`src/rtl/note_image_sched_pkg.sv`:
```
// Shared definitions for the note-image display path: scheduler states,
// display-window geometry and image indices used by tone generator and RGB mux.
package note_image_sched_pkg;

   localparam int unsigned REQ_W   = 8;
   localparam int unsigned NOTE_W  = 4;
   localparam int unsigned COORD_W = 10;
   localparam int unsigned ADDR_W  = 16;
   localparam int unsigned HOLD_W  = 8;

   localparam int unsigned Y_TOP = 125;
   localparam int unsigned Y_BOT = 355;
   localparam int unsigned X_END = 640;
   localparam int unsigned IMG_W = 320;

   localparam logic [NOTE_W-1:0] IMG_IDLE = 4'd0;
   localparam logic [NOTE_W-1:0] IMG_M1   = 4'd1;
   localparam logic [NOTE_W-1:0] IMG_M2   = 4'd2;
   localparam logic [NOTE_W-1:0] IMG_M3   = 4'd3;
   localparam logic [NOTE_W-1:0] IMG_M4   = 4'd4;
   localparam logic [NOTE_W-1:0] IMG_M5   = 4'd5;
   localparam logic [NOTE_W-1:0] IMG_M6   = 4'd6;
   localparam logic [NOTE_W-1:0] IMG_M7   = 4'd7;
   localparam logic [NOTE_W-1:0] IMG_H1   = 4'd8;

   typedef enum logic [1:0] {
      ST_IDLE = 2'd0,
      ST_LIVE = 2'd1,
      ST_AUTO = 2'd2,
      ST_HOLD = 2'd3
   } sched_state_e;

endpackage

```
`src/rtl/note_prio_enc.sv`:
```
// Lowest-set-bit encoder: request bit i maps to note i+1, no request maps to 0.
module note_prio_enc
   import note_image_sched_pkg::*;
(
   input  logic [REQ_W-1:0]  req_i,
   output logic [NOTE_W-1:0] note_c_o
);

   // Scan high to low so the lowest set bit is written last and wins.
   always_comb begin
      note_c_o = IMG_IDLE;
      for (int i = REQ_W - 1; i >= 0; i--) begin
         if (req_i[i]) note_c_o = NOTE_W'(i + 1);
      end
   end

endmodule

```
`src/rtl/note_image_sched.sv`:
```
// Note-image scheduler: arbitrates keyboard vs autoplay, holds the last note after
// release, commits images on frame boundaries and generates the BRAM read address.
module note_image_sched #(
   parameter int unsigned HOLD_FRAMES = 30,
   parameter int unsigned Y_TOP       = note_image_sched_pkg::Y_TOP,
   parameter int unsigned Y_BOT       = note_image_sched_pkg::Y_BOT,
   parameter int unsigned X_END       = note_image_sched_pkg::X_END,
   parameter int unsigned IMG_W       = note_image_sched_pkg::IMG_W
) (
   input  logic                                       clk,
   input  logic                                       rst,
   input  logic [note_image_sched_pkg::REQ_W-1:0]     key_req,
   input  logic                                       auto_en,
   input  logic [note_image_sched_pkg::REQ_W-1:0]     auto_req,
   input  logic [note_image_sched_pkg::COORD_W-1:0]   x_counter,
   input  logic [note_image_sched_pkg::COORD_W-1:0]   y_counter,
   output logic [note_image_sched_pkg::NOTE_W-1:0]    img_sel,
   output logic [note_image_sched_pkg::ADDR_W-1:0]    addr,
   output logic                                       addr_valid,
   output logic                                       frame_tick,
   output logic                                       busy_auto
);

   import note_image_sched_pkg::*;

   sched_state_e        state_q, state_d;
   logic [NOTE_W-1:0]   tgt_q, tgt_d;
   logic [HOLD_W-1:0]   hold_q, hold_d;
   logic                from_auto_q, from_auto_d;
   logic [NOTE_W-1:0]   img_sel_q, img_sel_d;
   logic                busy_auto_q, busy_auto_d;
   logic [COORD_W-1:0]  prev_y_q;
   logic                frame_tick_q, frame_tick_d;
   logic [ADDR_W-1:0]   addr_q, addr_d;
   logic                addr_valid_q, addr_valid_d;

   logic [REQ_W-1:0]    auto_req_c;
   logic [NOTE_W-1:0]   key_note_c, auto_note_c;
   logic                key_hit_c, auto_hit_c, expire_c, in_win_c;
   logic [ADDR_W-1:0]   row_c;

   assign auto_req_c = auto_req & {REQ_W{auto_en}};

   note_prio_enc u_key_enc (
      .req_i    (key_req),
      .note_c_o (key_note_c)
   );

   note_prio_enc u_auto_enc (
      .req_i    (auto_req_c),
      .note_c_o (auto_note_c)
   );

   assign key_hit_c  = (key_note_c != IMG_IDLE);
   assign auto_hit_c = (auto_note_c != IMG_IDLE);

   always_ff @(posedge clk) begin
      if (rst) begin
         state_q      <= ST_IDLE;
         tgt_q        <= IMG_IDLE;
         hold_q       <= '0;
         from_auto_q  <= 1'b0;
         img_sel_q    <= IMG_IDLE;
         busy_auto_q  <= 1'b0;
         prev_y_q     <= '0;
         frame_tick_q <= 1'b0;
         addr_q       <= '0;
         addr_valid_q <= 1'b0;
      end else begin
         state_q      <= state_d;
         tgt_q        <= tgt_d;
         hold_q       <= hold_d;
         from_auto_q  <= from_auto_d;
         img_sel_q    <= img_sel_d;
         busy_auto_q  <= busy_auto_d;
         prev_y_q     <= y_counter;
         frame_tick_q <= frame_tick_d;
         addr_q       <= addr_d;
         addr_valid_q <= addr_valid_d;
      end
   end

   // Arbitration, hold countdown and frame-synchronous commit.
   always_comb begin
      state_d     = state_q;
      tgt_d       = tgt_q;
      hold_d      = hold_q;
      from_auto_d = from_auto_q;
      expire_c    = 1'b0;
      img_sel_d   = img_sel_q;
      busy_auto_d = busy_auto_q;

      if (key_hit_c) begin
         state_d = ST_LIVE;
         tgt_d   = key_note_c;
      end else if (auto_hit_c) begin
         state_d = ST_AUTO;
         tgt_d   = auto_note_c;
      end else begin
         unique case (state_q)
            ST_IDLE: tgt_d = IMG_IDLE;
            ST_LIVE,
            ST_AUTO: begin
               state_d     = ST_HOLD;
               hold_d      = HOLD_W'(HOLD_FRAMES);
               from_auto_d = (state_q == ST_AUTO);
            end
            ST_HOLD: begin
               if (frame_tick_q) begin
                  if (hold_q <= HOLD_W'(1)) begin
                     state_d  = ST_IDLE;
                     tgt_d    = IMG_IDLE;
                     hold_d   = '0;
                     expire_c = 1'b1;
                  end else begin
                     hold_d = hold_q - HOLD_W'(1);
                  end
               end
            end
            default: state_d = ST_IDLE;
         endcase
      end

      // The expiring tick already shows the idle picture.
      if (frame_tick_q) begin
         img_sel_d   = expire_c ? IMG_IDLE : tgt_q;
         busy_auto_d = !expire_c &&
                       ((state_q == ST_AUTO) || ((state_q == ST_HOLD) && from_auto_q));
      end
   end

   // Frame boundary detection and 2x2-doubled BRAM address.
   always_comb begin
      frame_tick_d = (y_counter == '0) && (prev_y_q != '0);
      in_win_c     = (x_counter < COORD_W'(X_END)) &&
                     (y_counter >= COORD_W'(Y_TOP)) &&
                     (y_counter < COORD_W'(Y_BOT));
      row_c        = ADDR_W'((y_counter - COORD_W'(Y_TOP)) >> 1);
      addr_d       = addr_q;
      addr_valid_d = 1'b0;
      if (in_win_c) begin
         addr_d       = row_c * ADDR_W'(IMG_W) + ADDR_W'(x_counter >> 1);
         addr_valid_d = 1'b1;
      end
   end

   assign img_sel    = img_sel_q;
   assign addr       = addr_q;
   assign addr_valid = addr_valid_q;
   assign frame_tick = frame_tick_q;
   assign busy_auto  = busy_auto_q;

endmodule

```
`config.mk`:
```
export PLATFORM = ihp-sg13g2
export DESIGN_NAME = note_image_sched
export DESIGN_NICKNAME = d
export VERILOG_FILES = /design/src/rtl/note_image_sched_pkg.sv /design/src/rtl/note_prio_enc.sv /design/src/rtl/note_image_sched.sv
export SDC_FILE = /design/constraint.sdc
export NUM_CORES = 1
export LEC_CHECK = 0
export BUFFER_PORTS_ARGS = -buffer_cell sg13g2_buf_1
export CAP_MARGIN = 30
export CORE_MARGIN = 22
export CORE_UTILIZATION = 30
export CTS_CLUSTER_SIZE = 5
export DETAILED_ROUTE_END_ITERATION = 12
export GPL_TIMING_DRIVEN = 0
export MAX_ROUTING_LAYER = Metal4
export SLEW_MARGIN = 10
export SYNTH_ARGS = -nofsm -noshare
export SYNTH_HDL_FRONTEND = slang
export SYNTH_SLANG_ARGS = --single-unit
export TNS_END_PERCENT = 30
```
`constraint.sdc`:
```
create_clock -name clk -period 4 [get_ports clk]
set_input_delay 0.6 -clock clk [delete_from_list [all_inputs] [get_ports clk]]
set_output_delay 0.6 -clock clk [all_outputs]
set_load 0.01 [all_outputs]
```
Word level (Yosys, flattened, before mapping)
Index checks and enable logic that the tools add are counted.

Register bits after elaboration: 48. Input bits: 39. Word-level logic and storage cells: 89.

Bitwise gates (word level): 3. Add/sub/neg operators: 3. Muxes and demuxes: 36. Reduce and logical (&&, ||, !) cells: 23. Order comparisons: 4. Multipliers: 1. Equal/unequal tests: 8.

Operator list (number): $mux 4 (21); $add 16x9->16 (1); $mux 8 (2); $pmux 8 s2 (1); $reduce_bool 4->1 (4); $mul 15x3->10 const B (1); $reduce_and 3->1 (4); $sub 10x7->11 const B (1); $ge 10x7->1 const B (1); $logic_not 10->1 (1); $lt 10x10->1 const B (1); $lt 10x9->1 const B (1); $reduce_bool 10->1 (1); $and 8x8->8 (1); $le 8x1->1 const B (1); $ne 4x4->1 const B (2); $pmux 4 s2 (1); $sub 8x1->8 const B (1); $mux 1 (7); $mux 2 (3); $ne 3x3->1 const B (2); $logic_and 1x1->1 (5); $eq 2x2->1 const B (2); $pmux 2 s2 (1); 10 further kinds (12).

Depth between registers and ports, before layout
Depth after elaboration: 14. Gate-level depth with buffers: 12. Gate-level depth less buffers: 9.

By module
Synthesis repeated with hierarchy kept, for this count alone.

Cells, all modules: 393. Area total of the unflattened synthesis: 5840.4 sq um.

Modules (own cells, without submodules): note_image_sched (times used 1, area each 5582.8 sq um, cells each 367, sequential area each 2351.5 sq um); note_prio_enc (times used 2, area each 128.8 sq um, cells each 13, sequential area each 0.0 sq um).

Worst setup path before layout
No wires, ideal clock.

Kind: input to register. Start point: in y_counter[0] (netlist bit). End point: reg addr_q[15], in the netlist addr[15]. Path buffers: 1. Path slack: 1918 ps. Cell stages on the path: 10. Setup time: 125 ps. Arrival time: 1957 ps. Data required time: 3875 ps. Cell sequence: buf_8 xnor2_1 mux2_1 xnor2_1 nor2_1 nor4_2 nand4_1 nand3b_1 a221oi_1 o21ai_1.

Longest elaborated chain between the ends: 3. Elaborated cells between the ends (all ways): 7.

RTL lines: start, declared (RTL line note_image_sched.sv:16) `input logic [note_image_sched_pkg::COORD_W-1:0] y_counter,`; $sub 10x7->11 / $ge 10x7->1 (equally long branches) (RTL line note_image_sched.sv:138, note_image_sched.sv:136); $mul 15x3->10 / $logic_and 1x1->1 (equally long branches) (RTL line note_image_sched.sv:142, note_image_sched.sv:135); $add 16x9->16 / $logic_and 1x1->1 (equally long branches) (RTL line note_image_sched.sv:142, note_image_sched.sv:136); end signal, assigned (RTL line note_image_sched.sv:78) `addr_q <= addr_d;`; end, declared (RTL line note_image_sched.sv:34) `logic [ADDR_W-1:0] addr_q, addr_d;`.

Parallel ways exist; a longest one is shown, timed or not. A chain may end at the register's enable or synchronous reset.

Worst setup path after layout
Start point: in y_counter[0] (netlist bit). End point: reg addr_q[7], in the netlist addr[7].

The elaborated chain is that of the path after synthesis.

==> impl_metrics.py <==
metrics = {
    "die": {
        "ios": 62,
        "core_um2": 18810,
        "die_w_um": 182.3,
        "num_rows": 36,
        "taps": 0,
        "start_util_pct": 30.52,
        "die_area_um2": 33240,
        "dieHeight_um": 182.3,
    },
    "drt": {
        "firstDrtPassIters": 4,
        "wl_metal3_um": 5252,
        "ant_nets": 0,
        "route.metal4.wl_um": 364,
        "drc_errors": 0,
        "routedWlPerCell_um": 23.53,
        "num_vias": 3126,
        "metal2Wirelength_um": 7091,
        "drtIter0Drc": 128,
        "drt-total-wl_um": 12710,
        "via_per_inst": 5.789,
    },
    "clock_tree": {
        "htree_levels": 3,
        "cts_max_path_buffers": 2,
        "cts_tree": "built",
        "postCtsSetupBuffers": 0,
        "numCtsBuffers": 9,
        "cts_num_sinks": 48,
        "cts-root-buf": "buf_4",
        "clk_pin_slew_ps": 50,
        "ctsHoldBuffers": 0,
        "post_cts_resized": 0,
        "clk_latency_ps": 230,
    },
    "layout": {
        "nets": 581,
        "fin_util_pct": 35.84,
        "area_delta_synth_final_pct": 17.45,
        "instances_no_fill": 540,
        "insertedDiodeCount": 0,
        "drive_gt1_share_pct": 3.889,
    },
    "power": {
        "ir_worst_vdd_mv": 4.690,
        "power_density_nw_per_um2": 148.4,
        "power.leakage_uw": 0.7664,
    },
    "setup_path": {
        "critPathMaxFanout": 8,
        "start_kind": "input pin",
        "cp_data_required_time_ps": 4100,
        "setup.worst_path.end_class": "register",
        "critical_path_class": "in2reg",
        "arrival_ps": 2550,
    },
    "placement": {
        "place_inst": 531,
        "hpwl_um": 10570,
        "gp_congestion": 0.6817,
        "port_buffers": 54,
    },
    "timing": {
        "post-route-period-util_pct": 61.12,
        "fin_skew_ps": 7.230,
        "worst_pin_slew_ps": 432.4,
        "finalCriticalPeriod_ps": 2445,
        "setup_tns_ps": 0,
        "max_freq_mhz": 409.0,
        "hold_slack_ps": 289.3,
        "hold_viol": 0,
        "setup-violations-final": 0,
        "finalMaxSlewViolations": 0,
        "rsz0062_at_grt": "false",
        "drv_fanout": 0,
        "relSlewSlack_pct": 82.76,
    },
    "global_routing": {
        "grt_pass1_vias": 3129,
        "grt_pass1_wl_um": 19810,
        "grt_usage_pct": 7.195,
        "grt_max_degree": 9,
        "overflow": 0,
        "antenna_found_initial": 0,
    },
    "flow_run": {
        "drv_cap": 0,
    },
    "synth": {
        "synthSimpleGateAreaFrac_pct": 26.55,
        "synthMuxAreaShare_pct": 1.580,
        "yosysSeqAreaShare_pct": 40.96,
        "synth_area_per_cell_um2": 13.97,
        "synth_xor_area_share_pct": 6.321,
        "netlist_area_um2": 5741,
        "synth_seq_cells": 48,
        "syn_inst": 411,
        "synth_comb_area_leader": "simple AND/OR/NAND/NOR gates",
        "synth.distinct_cells": 33,
        "yosysWarnings": 1,
        "synth_compound_gate_area_share_pct": 18.11,
    },
    "outcome": {
        "outcome": "complete, no violations",
    },
    "min_path": {
        "hold_class": "reg2reg",
    },
}
per-layer routing:
metal	part of all wire [%]	vias up	global-route usage (%)
Metal1	-	1653	-
Metal4	2.9	0	0
Metal3	41	79	7.633
Metal5	0	-	-
Metal2	56	1394	13.82
worst max-delay path: stages:
cell and delay [ps]:
buf_8 60, buf_1 130, o21ai_1 120, buf_4 120, buf_1 170, or3_1 140
buf_1 150, nand3_1 120, nand4_1 90, buf_1 120, buf_1 190, buf_1 150
buf_1 200, a21oi_1 110, nor2_1 80
final cells by class:
class,instances,area (um2)
fill,1282,12070
timing repair buffer,73,529.8
tie,48,348.4
inverter,27,147.0
buffer,23,217.7
clock buffer,9,130.6
multi-input combinational,312,3017
sequential,48,2351
where the power goes:
part	switching (uW)	total, uW	internal (uW)
Combinational	88.3	145	56.9
Sequential	4.74	671	666
Clock	101	184	82.7
worst paths after layout:
check                                  start        end  depth (start not counted)  slack, ps
worst max register to register    state_q[1]  hold_q[4]                          6       2560
worst min-delay path               hold_q[7]  hold_q[7]                          1        290
worst max-delay path            y_counter[0]    addr[7]                         15       1560
worst min register to register     hold_q[7]  hold_q[7]                          1        290
cell usage after synthesis:
master	n	share of area [%]
a21o_1	7	1.5
a21oi_1	48	7.6
a21oi_2	1	0.25
a221oi_1	9	2.3
a22oi_1	9	1.7
and2_1	4	0.63
and3_1	2	0.44
and4_1	1	0.25
buf_1	14	1.8
buf_2	6	0.95
buf_4	1	0.25
buf_8	2	0.82
dfrbpq_1	48	41
inv_1	27	2.6
mux2_1	5	1.6
nand2_1	43	5.4
nand2_2	1	0.19
nand2b_1	11	1.7
nand3_1	10	1.6
nand3b_1	2	0.44
nand4_1	4	0.76
nor2_1	55	7.0
nor2b_1	9	1.4
nor3_1	16	2.5
nor4_1	5	0.95
nor4_2	1	0.38
o21ai_1	30	4.7
or2_1	6	0.95
or3_1	4	0.89
or4_1	4	1.0
tiehi	1	0.13
xnor2_1	21	5.3
xor2_1	4	1.0
kinds of logic (layout without fill, tap and decap cells):
family	Yosys count	after routing
and+or+nand+nor	178	178
AOI/OAI and AO/OA	104	104
buffers and inverters	50	132
DFF	48	48
xor gates and xnor gates	25	25
muxes	5	5
other	1	48
cells in the final DEF, fill, tap and decap left out, drive strengths merged, types with 5 or more instances in the layout:
cell type and instances:
dfrbpq 48, a21oi 49, mux2 5, a221oi 9, tiehi 48, nor2 55
nand2b 11, nand3 10, nor3 16, a21o 7, inv 27, a22oi 9
o21ai 30, nor4 6, nand2 44, xnor2 21, or2 6, buf 105
nor2b 9
metrics by stage:
stage / power, uW / cell area (um2) / setup WS (ps)
2_1_floorplan: 776.8 / 6082 / 1918
3_3_place_gp: 814.5 / 6474 / 1604
3_5_place_dp: 823.6 / 6612 / 1325
4_1_cts: 1007 / 6742 / 1566
5_1_grt: 1042 / 6742 / 1364
6_report: 1000 / 6742 / 1555
state kept, by name, summed over array words and instances (netlist names):
name / count
from_auto_q: 1
addr: 16
img_sel: 4
tgt_q: 4
frame_tick: 1
addr_valid: 1
busy_auto: 1
hold_q: 8
state_q: 2
prev_y_q: 10
(Power assumes the default switching activity.)
